--- config.mk ---
export PLATFORM = ihp-sg13g2
export DESIGN_NAME = alu_issue_stage_flat
export DESIGN_NICKNAME = d
export VERILOG_FILES = /design/src/rtl/alu_pkg.sv /design/src/rtl/alu_issue_stage_if.sv /design/src/rtl/alu_op_decode.sv /design/src/rtl/alu_issue_stage.sv /design/src/flat_wrapper.sv
export SDC_FILE = /design/constraint.sdc
export NUM_CORES = 1
export LEC_CHECK = 0
export BUFFER_PORTS_ARGS = -buffer_cell sg13g2_buf_4
export CORE_UTILIZATION = 57
export DETAILED_ROUTE_END_ITERATION = 10
export PLACE_DENSITY_LB_ADDON = 0.1
export SYNTH_ARGS = -nofsm -noshare
export SYNTH_HDL_FRONTEND = slang
export SYNTH_SLANG_ARGS = --single-unit
--- constraint.sdc ---
create_clock -name clk -period 2.8 [get_ports clk]
set_input_delay 0.14 -clock clk [delete_from_list [all_inputs] [get_ports clk]]
set_output_delay 0.14 -clock clk [all_outputs]
set_load 0.01 [all_outputs]
--- src/rtl/alu_pkg.sv ---
// Shared ALU definitions: control encodings, opcodes and the issue-entry payload
// used by the decoder, the issue stage and the EX stage.
package alu_pkg;

    localparam int PL_XLEN   = 32;
    localparam int PL_CTRL_W = 4;
    localparam int PL_RD_W   = 5;
    localparam int PL_F3_W   = 3;

    localparam logic [PL_CTRL_W-1:0] ALU_ADD  = 4'b0000;
    localparam logic [PL_CTRL_W-1:0] ALU_SUB  = 4'b1000;
    localparam logic [PL_CTRL_W-1:0] ALU_SLL  = 4'b0001;
    localparam logic [PL_CTRL_W-1:0] ALU_SLT  = 4'b0010;
    localparam logic [PL_CTRL_W-1:0] ALU_SLTU = 4'b0011;
    localparam logic [PL_CTRL_W-1:0] ALU_XOR  = 4'b0100;
    localparam logic [PL_CTRL_W-1:0] ALU_SRL  = 4'b0101;
    localparam logic [PL_CTRL_W-1:0] ALU_SRA  = 4'b1101;
    localparam logic [PL_CTRL_W-1:0] ALU_OR   = 4'b0110;
    localparam logic [PL_CTRL_W-1:0] ALU_AND  = 4'b0111;

    localparam logic [6:0] OPC_OP     = 7'b0110011;
    localparam logic [6:0] OPC_OPIMM  = 7'b0010011;
    localparam logic [6:0] OPC_LUI    = 7'b0110111;
    localparam logic [6:0] OPC_AUIPC  = 7'b0010111;
    localparam logic [6:0] OPC_LOAD   = 7'b0000011;
    localparam logic [6:0] OPC_STORE  = 7'b0100011;
    localparam logic [6:0] OPC_JAL    = 7'b1101111;
    localparam logic [6:0] OPC_JALR   = 7'b1100111;
    localparam logic [6:0] OPC_BRANCH = 7'b1100011;

    typedef struct packed {
        logic [PL_XLEN-1:0]   a;
        logic [PL_XLEN-1:0]   b;
        logic [PL_CTRL_W-1:0] ctrl;
        logic [PL_RD_W-1:0]   rd;
        logic [PL_XLEN-1:0]   pc;
        logic [PL_F3_W-1:0]   funct3;
        logic                 is_branch;
        logic                 illegal;
    } issue_t;

endpackage

--- src/rtl/alu_issue_stage_if.sv ---
// ID->EX issue bus: decoded-instruction input handshake, forwarding tap, flush,
// and the operand/control output handshake toward EX.
interface alu_issue_stage_if;
    import alu_pkg::*;

    logic                 flush;
    logic                 in_valid;
    logic                 in_ready;
    logic [PL_XLEN-1:0]   in_pc;
    logic [31:0]          in_instr;
    logic [PL_XLEN-1:0]   in_rs1_data;
    logic [PL_XLEN-1:0]   in_rs2_data;
    logic [PL_XLEN-1:0]   in_imm;
    logic                 fwd_valid;
    logic [PL_RD_W-1:0]   fwd_rd;
    logic [PL_XLEN-1:0]   fwd_data;
    logic                 out_valid;
    logic                 out_ready;
    logic [PL_XLEN-1:0]   out_a;
    logic [PL_XLEN-1:0]   out_b;
    logic [PL_CTRL_W-1:0] out_alu_ctrl;
    logic [PL_RD_W-1:0]   out_rd;
    logic [PL_XLEN-1:0]   out_pc;
    logic [PL_F3_W-1:0]   out_funct3;
    logic                 out_is_branch;
    logic                 out_illegal;

    modport master (
        output flush, in_valid, in_pc, in_instr, in_rs1_data, in_rs2_data, in_imm,
               fwd_valid, fwd_rd, fwd_data, out_ready,
        input  in_ready, out_valid, out_a, out_b, out_alu_ctrl, out_rd, out_pc,
               out_funct3, out_is_branch, out_illegal
    );

    modport slave (
        input  flush, in_valid, in_pc, in_instr, in_rs1_data, in_rs2_data, in_imm,
               fwd_valid, fwd_rd, fwd_data, out_ready,
        output in_ready, out_valid, out_a, out_b, out_alu_ctrl, out_rd, out_pc,
               out_funct3, out_is_branch, out_illegal
    );

endinterface

--- src/rtl/alu_op_decode.sv ---
// Combinational decode of one instruction into ALU operands, alu_ctrl and
// writeback/branch/illegal side information.
module alu_op_decode
    import alu_pkg::*;
(
    input  logic [31:0]        instr,
    input  logic [PL_XLEN-1:0] pc,
    input  logic [PL_XLEN-1:0] rs1,
    input  logic [PL_XLEN-1:0] rs2,
    input  logic [PL_XLEN-1:0] imm,
    output issue_t             pl
);

    logic [6:0] opc;
    logic [2:0] f3;
    logic       unused_bits;

    assign opc         = instr[6:0];
    assign f3          = instr[14:12];
    assign unused_bits = ^{instr[31], instr[29:15]};

    always_comb begin
        pl           = '0;
        pl.pc        = pc;
        pl.funct3    = f3;
        pl.rd        = instr[11:7];
        pl.ctrl      = ALU_ADD;
        case (opc)
            OPC_OP: begin
                pl.a    = rs1;
                pl.b    = rs2;
                pl.ctrl = {instr[30], f3};
            end
            OPC_OPIMM: begin
                // instr[30] is immediate bits for everything but the right shifts
                pl.a    = rs1;
                pl.b    = imm;
                pl.ctrl = {(f3 == 3'b101) & instr[30], f3};
            end
            OPC_LUI: begin
                pl.b = imm;
            end
            OPC_AUIPC: begin
                pl.a = pc;
                pl.b = imm;
            end
            OPC_LOAD: begin
                pl.a = rs1;
                pl.b = imm;
            end
            OPC_STORE: begin
                pl.a  = rs1;
                pl.b  = imm;
                pl.rd = '0;
            end
            OPC_JAL, OPC_JALR: begin
                pl.a = pc;
                pl.b = PL_XLEN'(4);
            end
            OPC_BRANCH: begin
                pl.a         = rs1;
                pl.b         = rs2;
                pl.rd        = '0;
                pl.is_branch = 1'b1;
                pl.ctrl      = f3[2] ? (f3[1] ? ALU_SLTU : ALU_SLT) : ALU_SUB;
            end
            default: begin
                pl.illegal = 1'b1;
                pl.rd      = '0;
            end
        endcase
    end

endmodule

--- src/rtl/alu_issue_stage.sv ---
// ID->EX issue register with a 2-entry skid buffer (head + skid) and optional
// operand forwarding at accept, enabled by defining ALU_ISSUE_FWD_EN.
module alu_issue_stage
    import alu_pkg::*;
#(
    parameter int XLEN   = 32,
    parameter int CTRL_W = 4
) (
    input logic clk,
    input logic rst_n,
    alu_issue_stage_if.slave bus
);

    logic [XLEN-1:0] rs1_val;
    logic [XLEN-1:0] rs2_val;
    issue_t          dec_pl;
    issue_t          head_q;
    issue_t          skid_q;
    logic            head_vld;
    logic            skid_vld;
    logic            accept;
    logic            pop;

`ifdef ALU_ISSUE_FWD_EN
    logic fwd_hit1;
    logic fwd_hit2;

    assign fwd_hit1 = bus.fwd_valid && (bus.fwd_rd != '0) && (bus.fwd_rd == bus.in_instr[19:15]);
    assign fwd_hit2 = bus.fwd_valid && (bus.fwd_rd != '0) && (bus.fwd_rd == bus.in_instr[24:20]);
    assign rs1_val  = fwd_hit1 ? bus.fwd_data : bus.in_rs1_data;
    assign rs2_val  = fwd_hit2 ? bus.fwd_data : bus.in_rs2_data;
`else
    logic unused_fwd;

    assign unused_fwd = ^{bus.fwd_valid, bus.fwd_rd, bus.fwd_data};
    assign rs1_val    = bus.in_rs1_data;
    assign rs2_val    = bus.in_rs2_data;
`endif

    alu_op_decode u_dec (
        .instr (bus.in_instr),
        .pc    (bus.in_pc),
        .rs1   (rs1_val),
        .rs2   (rs2_val),
        .imm   (bus.in_imm),
        .pl    (dec_pl)
    );

    // ready depends only on registered state, so no comb path from out_ready
    assign bus.in_ready = ~skid_vld;
    assign accept       = bus.in_valid & ~skid_vld & ~bus.flush;
    assign pop          = head_vld & bus.out_ready;

    always_ff @(posedge clk or negedge rst_n) begin
        if (!rst_n) begin
            head_vld <= 1'b0;
            skid_vld <= 1'b0;
            head_q   <= '0;
            skid_q   <= '0;
        end else if (bus.flush) begin
            head_vld <= 1'b0;
            skid_vld <= 1'b0;
        end else if (pop && skid_vld) begin
            head_q   <= skid_q;
            skid_vld <= 1'b0;
        end else if (pop) begin
            head_vld <= accept;
            if (accept) head_q <= dec_pl;
        end else if (accept) begin
            if (!head_vld) begin
                head_q   <= dec_pl;
                head_vld <= 1'b1;
            end else begin
                skid_q   <= dec_pl;
                skid_vld <= 1'b1;
            end
        end
    end

    assign bus.out_valid     = head_vld;
    assign bus.out_a         = head_q.a;
    assign bus.out_b         = head_q.b;
    assign bus.out_alu_ctrl  = CTRL_W'(head_q.ctrl);
    assign bus.out_rd        = head_q.rd;
    assign bus.out_pc        = head_q.pc;
    assign bus.out_funct3    = head_q.funct3;
    assign bus.out_is_branch = head_q.is_branch;
    assign bus.out_illegal   = head_q.illegal;

endmodule

--- src/flat_wrapper.sv ---
// flat-port wrapper written by rule: the top's interface ports become plain ports
module alu_issue_stage_flat import alu_pkg::*;
#(
    parameter int XLEN   = 32,
    parameter int CTRL_W = 4
)
  (clk, rst_n, bus_flush, bus_in_valid, bus_in_pc, bus_in_instr, bus_in_rs1_data, bus_in_rs2_data, bus_in_imm, bus_fwd_valid, bus_fwd_rd, bus_fwd_data, bus_out_ready, bus_in_ready, bus_out_valid, bus_out_a, bus_out_b, bus_out_alu_ctrl, bus_out_rd, bus_out_pc, bus_out_funct3, bus_out_is_branch, bus_out_illegal);
  alu_issue_stage_if bus_i ();
  input logic clk;
  input logic rst_n;
  input wire logic [$bits(bus_i.flush)-1:0] bus_flush;
  input wire logic [$bits(bus_i.in_valid)-1:0] bus_in_valid;
  input wire logic [$bits(bus_i.in_pc)-1:0] bus_in_pc;
  input wire logic [$bits(bus_i.in_instr)-1:0] bus_in_instr;
  input wire logic [$bits(bus_i.in_rs1_data)-1:0] bus_in_rs1_data;
  input wire logic [$bits(bus_i.in_rs2_data)-1:0] bus_in_rs2_data;
  input wire logic [$bits(bus_i.in_imm)-1:0] bus_in_imm;
  input wire logic [$bits(bus_i.fwd_valid)-1:0] bus_fwd_valid;
  input wire logic [$bits(bus_i.fwd_rd)-1:0] bus_fwd_rd;
  input wire logic [$bits(bus_i.fwd_data)-1:0] bus_fwd_data;
  input wire logic [$bits(bus_i.out_ready)-1:0] bus_out_ready;
  output wire logic [$bits(bus_i.in_ready)-1:0] bus_in_ready;
  output wire logic [$bits(bus_i.out_valid)-1:0] bus_out_valid;
  output wire logic [$bits(bus_i.out_a)-1:0] bus_out_a;
  output wire logic [$bits(bus_i.out_b)-1:0] bus_out_b;
  output wire logic [$bits(bus_i.out_alu_ctrl)-1:0] bus_out_alu_ctrl;
  output wire logic [$bits(bus_i.out_rd)-1:0] bus_out_rd;
  output wire logic [$bits(bus_i.out_pc)-1:0] bus_out_pc;
  output wire logic [$bits(bus_i.out_funct3)-1:0] bus_out_funct3;
  output wire logic [$bits(bus_i.out_is_branch)-1:0] bus_out_is_branch;
  output wire logic [$bits(bus_i.out_illegal)-1:0] bus_out_illegal;
  assign bus_i.flush = bus_flush;
  assign bus_i.in_valid = bus_in_valid;
  assign bus_i.in_pc = bus_in_pc;
  assign bus_i.in_instr = bus_in_instr;
  assign bus_i.in_rs1_data = bus_in_rs1_data;
  assign bus_i.in_rs2_data = bus_in_rs2_data;
  assign bus_i.in_imm = bus_in_imm;
  assign bus_i.fwd_valid = bus_fwd_valid;
  assign bus_i.fwd_rd = bus_fwd_rd;
  assign bus_i.fwd_data = bus_fwd_data;
  assign bus_i.out_ready = bus_out_ready;
  assign bus_in_ready = bus_i.in_ready;
  assign bus_out_valid = bus_i.out_valid;
  assign bus_out_a = bus_i.out_a;
  assign bus_out_b = bus_i.out_b;
  assign bus_out_alu_ctrl = bus_i.out_alu_ctrl;
  assign bus_out_rd = bus_i.out_rd;
  assign bus_out_pc = bus_i.out_pc;
  assign bus_out_funct3 = bus_i.out_funct3;
  assign bus_out_is_branch = bus_i.out_is_branch;
  assign bus_out_illegal = bus_i.out_illegal;
  alu_issue_stage #(.XLEN(XLEN), .CTRL_W(CTRL_W)) u_core (.clk(clk), .rst_n(rst_n), .bus(bus_i));
endmodule
==> flow_metrics.tcl, run 1 <==
set metrics [dict create \
    die_height_um 216 \
    initial_core_util_pct 58.1 \
    critPathKind "reg2reg" \
    grt_pass1_wl_um 62600 \
    cts_tree "done" \
    period_needed_ns 1.84 \
    grtUsageTotal_pct 11.5 \
    pwr-share-clk_pct 29.2 \
    crit_top_cell "buf_1" \
    skew_ns 0.00431 \
    via_count 8664 \
    yosys.area_share.simple_pct 12.0 \
    cts_htree_levels 2 \
    post-route-drc-count 0 \
    yosysUniqueCellTypes 32 \
    tns_ns 0 \
    cpPeakStageDelay_ns 0.23 \
    post-synth-top-area-fraction_pct 58.4 \
    drt_iter0_markers 475 \
    ys.flop_type "dfrbpq_1" \
    gp_congestion 0.572 \
    mostFrequentLayoutCell "buf_4" \
    synth.cell_area_mm2 0.0186 \
    path_max_fanout 8 \
    synth_compound_area_share_pct 19.8 \
    core_mm2 0.0321 \
    max-cap-violations 0 \
    syn_nets 1206 \
    dieWidth_um 216 \
    yosysWarningCount 1 \
    hold_class "in2reg" \
    fmax_mhz 544 \
    drv_fanout 0 \
    slowest_stage "dfrbpq_1" \
    swShare_pct 17.1 \
    max_slew_margin_pct 73.6 \
    setup_viol_count_final 0 \
    clkLatencyLatePin_ns 0.30 \
    cts_root_buffer "buf_8" \
    layout_common_cells "buf_4, dfrbpq_1, o21ai_1" \
    die_area_mm2 0.0466 \
    cts_buffers 33 \
    grt_max_degree 9 \
    synthCells 1003 \
    port_buffers 260 \
    synth.avg_cell_area_um2 18.6 \
    num_antenna_cells 0 \
    synthTopCellsByArea "dfrbpq_1, o21ai_1, a22oi_1" \
    worst_slew_pin_slew_ns 0.662 \
    ir_drop_v 0.00441 \
    wl_per_cell_um 30.5 \
    crit_chain "nand2b_1 -> nand4_1 -> buf_1 -> buf_1 -> buf_1 -> buf_1 -> buf_1 -> nand2_1 -> o21ai_1" \
    hpwlAfterDp_um 32900 \
    highest_layer "Metal4" \
    postCtsHoldBufs 1 \
    drv_slew 0 \
    num_rows 47 \
    numClockSinks 222 \
    route.layer.metal2.wl_um 21400 \
    synth_comb_area_leader "compound AO/OA/AOI/OAI gates" \
    tap_cells 0 \
    postCtsSetupBuffers 0 \
    hold_violations 0 \
    status "completed" \
    dr_wl_metal3_um 19000 \
    pin_count 315 \
    synth-seq-cells 222 \
    route.metal4.wl_um 892 \
    p_int_mw 6.94 \
    synth_top_area_cell "dfrbpq_1" \
    power_frac_comb_pct 10.3 \
    cp-startpoint "u_core.bus.out_valid$_DFFE_PN0P_" \
    clockBufferDepth 3 \
    p_leak_nw 717 \
    drt_wl_total_um 41300 \
    min_period_over_period_pct 65.6 \
    synthXorXnorAreaFrac_pct 0 \
    power.density_mw_per_mm2 352 \
    cp.arrival_ns 1.99 \
    yosysSeqAreaShare_pct 58.4 \
    fill_cells 1368 \
    seqPwrFrac_pct 60.5 \
    ant_nets 0 \
    firstDrtPassIters 4 \
    final_util_pct 74.2 \
    crit-reg2reg-launch "u_core.bus.out_valid$_DFFE_PN0P_" \
    nNetsFinal 1557 \
    antenna_found_initial 0 \
    avgViaCountPerCell 6.40 \
    cts_resized 0 \
    end_kind "register" \
    hold_start "bus_in_instr[11]" \
    clk_pin_slew_ns 0.03 \
    grt-ovfl-total 0 \
    start_kind "register" \
    required_ns 2.95 \
    rsz0062_at_grt "no" \
    syn_to_final_growth_pct 27.6 \
    synth_mux_area_share_pct 3.51 \
    power_switching_mw 1.43 \
    drive_above_1_share_pct 22.7 \
    grt_pass1_vias 8997 \
]
-- area by class of cell --
cell class / count / area [um^2] / share of cell area (%)
Sequential cell: 222 / 10900 / 45.7
Multi-Input combinational cell: 678 / 6570 / 27.6
Timing Repair Buffer: 409 / 4890 / 20.5
Clock buffer: 33 / 1390 / 5.83
Inverter: 10 / 56.2 / 0.236
Clock inverter: 1 / 7.26 / 0.0305
-- critical path: cells and delay by family, from the launching register on --
kind / cells / cell delay (ns)
compound gates: 1 / 0.07
buf+inv: 5 / 1.05
flops: 1 / 0.23
simple gates: 3 / 0.34
-- cells in the mapped netlist (8+ instances only) --
cell type / count
buf_4: 9
o21ai_1: 163
inv_1: 9
buf_8: 17
and3_1: 34
a21o_1: 8
mux2_1: 36
nand2_1: 119
a21oi_1: 112
buf_2: 42
and2_1: 36
a22oi_1: 99
buf_1: 24
nor2_1: 39
dfrbpq_1: 222
-- per-layer routing --
layer	track usage [%]	vias up
Metal1	-	4447
Metal2	28.3	4046
Metal3	18.7	171
Metal4	0.0665	0
Metal5	0	-
-- power groups by stage --
stage / registers (mW) / clock network (mW) / logic [mW]
finish: 5.06 / 2.44 / 0.864
global route: 5.09 / 2.56 / 0.948
CTS: 5.06 / 2.46 / 0.872
detailed placement: 5.09 / 0 / 0.860
global placement: 5.08 / 0 / 0.840
floorplan: 5.08 / 0 / 0.340
-- cell families after synthesis --
logic type | count (synthesis)
flops | 222
compound gates | 383
buf+inv | 103
mux | 36
simple gates | 259
-- stage by stage --
step	hold slack [ns]	total power [mW]	cells	cell area [um^2]	setup WS, ns
floorplan	0.193	5.42	1003	18600	1.76
global placement	0.270	5.92	1318	22400	1.06
detailed placement	0.275	5.95	1318	22400	1.00
CTS	0.0158	8.39	1353	23800	0.966
global route	0.00929	8.60	1353	23800	0.749
finish	0.0336	8.36	1353	23800	0.963
-- registers in the layout, indices dropped and copies added, names as in the netlist --
name / cells
u_core.bus.out_b: 32
u_core.skid_q: 110
u_core.bus.out_valid: 1
u_core.bus.out_rd: 5
u_core.bus.out_illegal: 1
u_core.bus.out_is_branch: 1
u_core.skid_vld: 1
u_core.bus.out_a: 32
u_core.bus.out_pc: 32
u_core.bus.out_funct3: 3
u_core.bus.out_alu_ctrl: 4
-- path summary, 6_finish.rpt --
check	to	slack [ns]	cells after the start
max in group asynchronous	u_core.skid_q[28]$_DFFE_PN0P_	1.83	5
setup reg to reg	u_core.bus.out_pc[31]$_DFFE_PN0P_	0.96	9
min in group asynchronous	u_core.bus.out_b[25]$_DFFE_PN0P_	0.06	1
hold / removal	u_core.bus.out_rd[4]$_DFFE_PN0P_	0.03	3
hold reg to reg	u_core.skid_q[67]$_DFFE_PN0P_	0.28	2
setup / recovery	u_core.bus.out_pc[31]$_DFFE_PN0P_	0.96	9
(Power assumes the default switching activity.)
==> run 2: changes to the inputs <==
--- a/config.mk
+++ b/config.mk
@@ -6,7 +6,7 @@
 export NUM_CORES = 1
 export LEC_CHECK = 0
 export BUFFER_PORTS_ARGS = -buffer_cell sg13g2_buf_4
-export CORE_UTILIZATION = 57
+export CORE_UTILIZATION = 53
 export DETAILED_ROUTE_END_ITERATION = 10
 export PLACE_DENSITY_LB_ADDON = 0.1
 export SYNTH_ARGS = -nofsm -noshare
==> constraint.sdc (replaced) <==
create_clock -name clk -period 1.7 [get_ports clk]
set_input_delay 0.085 -clock clk [delete_from_list [all_inputs] [get_ports clk]]
set_output_delay 0.085 -clock clk [all_outputs]
set_load 0.01 [all_outputs]
==> flow_metrics.tcl, run 2 (same netlist as run 1, synthesis figures left out) <==
set metrics [dict create \
    metal4_usage_pct 0.0621 \
    largest_reg_flops 110 \
    crit_top_cell "buf_1" \
    core_mm2 0.0347 \
    numClockSinks 222 \
    timing.hold.ws_ns 0.0257 \
    p_leak_nw 839 \
    cp.arrival_ns 1.59 \
    tns_ns 0 \
    cpPeakStageDelay_ns 0.22 \
    clkLatencyLatePin_ns 0.30 \
    cp-startpoint "u_core.bus.out_valid$_DFFE_PN0P_" \
    grtUsageTotal_pct 11.1 \
    path_max_fanout 7 \
    setup_viol_count_final 0 \
    grt_pass1_vias 9295 \
    placed_cells_incl_taps 1348 \
    clockBufferDepth 3 \
    layout_common_cells "buf_4, dfrbpq_1, o21ai_1" \
    via_count 8720 \
    nNetsFinal 1629 \
    cts_root_buffer "buf_8" \
    grt-ovfl-total 0 \
    final_util_pct 71.5 \
    drv_slew 0 \
    mostFrequentLayoutCell "buf_4" \
    grt_max_degree 9 \
    ant_nets 0 \
    rsz0062_at_grt "no" \
    worst_slew_pin_slew_ns 0.266 \
    critPathKind "reg2reg" \
    required_ns 1.86 \
    slowest_stage "dfrbpq_1" \
    port_buffers 260 \
    pin_count 315 \
    avgViaCountPerCell 6.12 \
    die_height_um 223 \
    ir_drop_v 0.00978 \
    firstDrtPassIters 5 \
    cts_buffers 33 \
    min_period_over_period_pct 84.0 \
    max-cap-violations 0 \
    reg2regPathDepth 8 \
    total_power_mw 13.8 \
    hpwlAfterDp_um 33700 \
    wl_per_cell_um 29.7 \
    end_kind "register" \
    layout.cells.non_filler 1425 \
    crit_chain "nand2b_1 -> nand4_1 -> buf_1 -> buf_4 -> buf_1 -> buf_1 -> nand2_1 -> a22oi_1" \
    tap_cells 0 \
    drive_above_1_share_pct 23.0 \
    grt_busiest_layer "Metal2" \
    dieWidth_um 223 \
    ff2ff_setup_slack_ns 0.27 \
    status "completed" \
    clk_pin_slew_ns 0.03 \
    hold_violations 0 \
    max_slew_margin_pct 89.4 \
    dp_slack_ns 0.248 \
    crit-reg2reg-launch "u_core.bus.out_valid$_DFFE_PN0P_" \
    initial_core_util_pct 53.8 \
    cts_tree "done" \
    finalInstanceArea_mm2 0.0248 \
    whs_path_depth 3 \
    post-route-drc-count 0 \
    num_antenna_cells 0 \
    cts_htree_levels 2 \
    drt_iter0_markers 325 \
    placed_area_mm2 0.0227 \
    gp_congestion 0.565 \
    top_register "u_core.skid_q" \
    start_kind "register" \
    die_area_mm2 0.0495 \
    skew_ns 0.00897 \
    grtUsagemetal2_pct 26.4 \
    drt_wl_total_um 42400 \
    hold_class "in2reg" \
    fmax_mhz 700 \
    syn_to_final_growth_pct 32.9 \
    fin_ws_ns 0.272 \
    drv_fanout 0 \
    num_rows 49 \
    use_metal3_pct 18.6 \
    grt_pass1_wl_um 64800 \
    antenna_found_initial 0 \
    power.density_mw_per_mm2 559 \
    hold_start "bus_in_rs2_data[30]" \
    period_needed_ns 1.43 \
]
run 2: changes by cell type in the layout (fill, tap and decap cells not counted), sizes merged:
cell,previous run,this run
dlygate4sd3,1,43
buf,441,471
run 2: worst max-delay path: cells and delay by family, from the launching register on:
family                 cells  cell delay, ns
AO/OA/AOI/OAI              1            0.08
flip-flops                 1            0.22
buffers and inverters      4            0.67
AND/OR/NAND/NOR            3            0.32
run 2: final timing paths:
path | end
max in group asynchronous | u_core.skid_q[53]$_DFFE_PN0P_
worst min register to register | u_core.skid_q[70]$_DFFE_PN0P_
worst min-delay path | u_core.bus.out_b[30]$_DFFE_PN0P_
min in group asynchronous | u_core.skid_q[100]$_DFFE_PN0P_
worst max-delay path | u_core.bus.out_a[7]$_DFFE_PN0P_
worst max register to register | u_core.bus.out_a[7]$_DFFE_PN0P_
run 2: per-layer routing:
metal   share of wire, %  vias to the layer above  wire (um)
Metal1                 -                     4589          -
Metal2                52                     4006      21900
Metal3                46                      125      19700
Metal4               1.9                        0        788
Metal5                 0                        -          0
run 2: timing repair:
item / 4_1_cts / 5_1_grt
setup buffers: 0 / 0
resized for setup: 0 / 0
hold buffers: 43 / 0
hold endpoints to repair: 68 / 0
run 2: power breakdown:
part	total (mW)	internal (mW)	switching (mW)
Combinational	1.49	0.833	0.662
Sequential	8.33	8.06	0.274
Clock	4.01	2.60	1.42
run 2: cell type report:
type                       count  area (um^2)
clock buffer                  33         1390
clock inverter                 1         7.26
fill                        1520         9900
inverter                      10         56.2
multi-input combinational    678         6570
sequential                   222        10900
timing repair buffer         481         5880
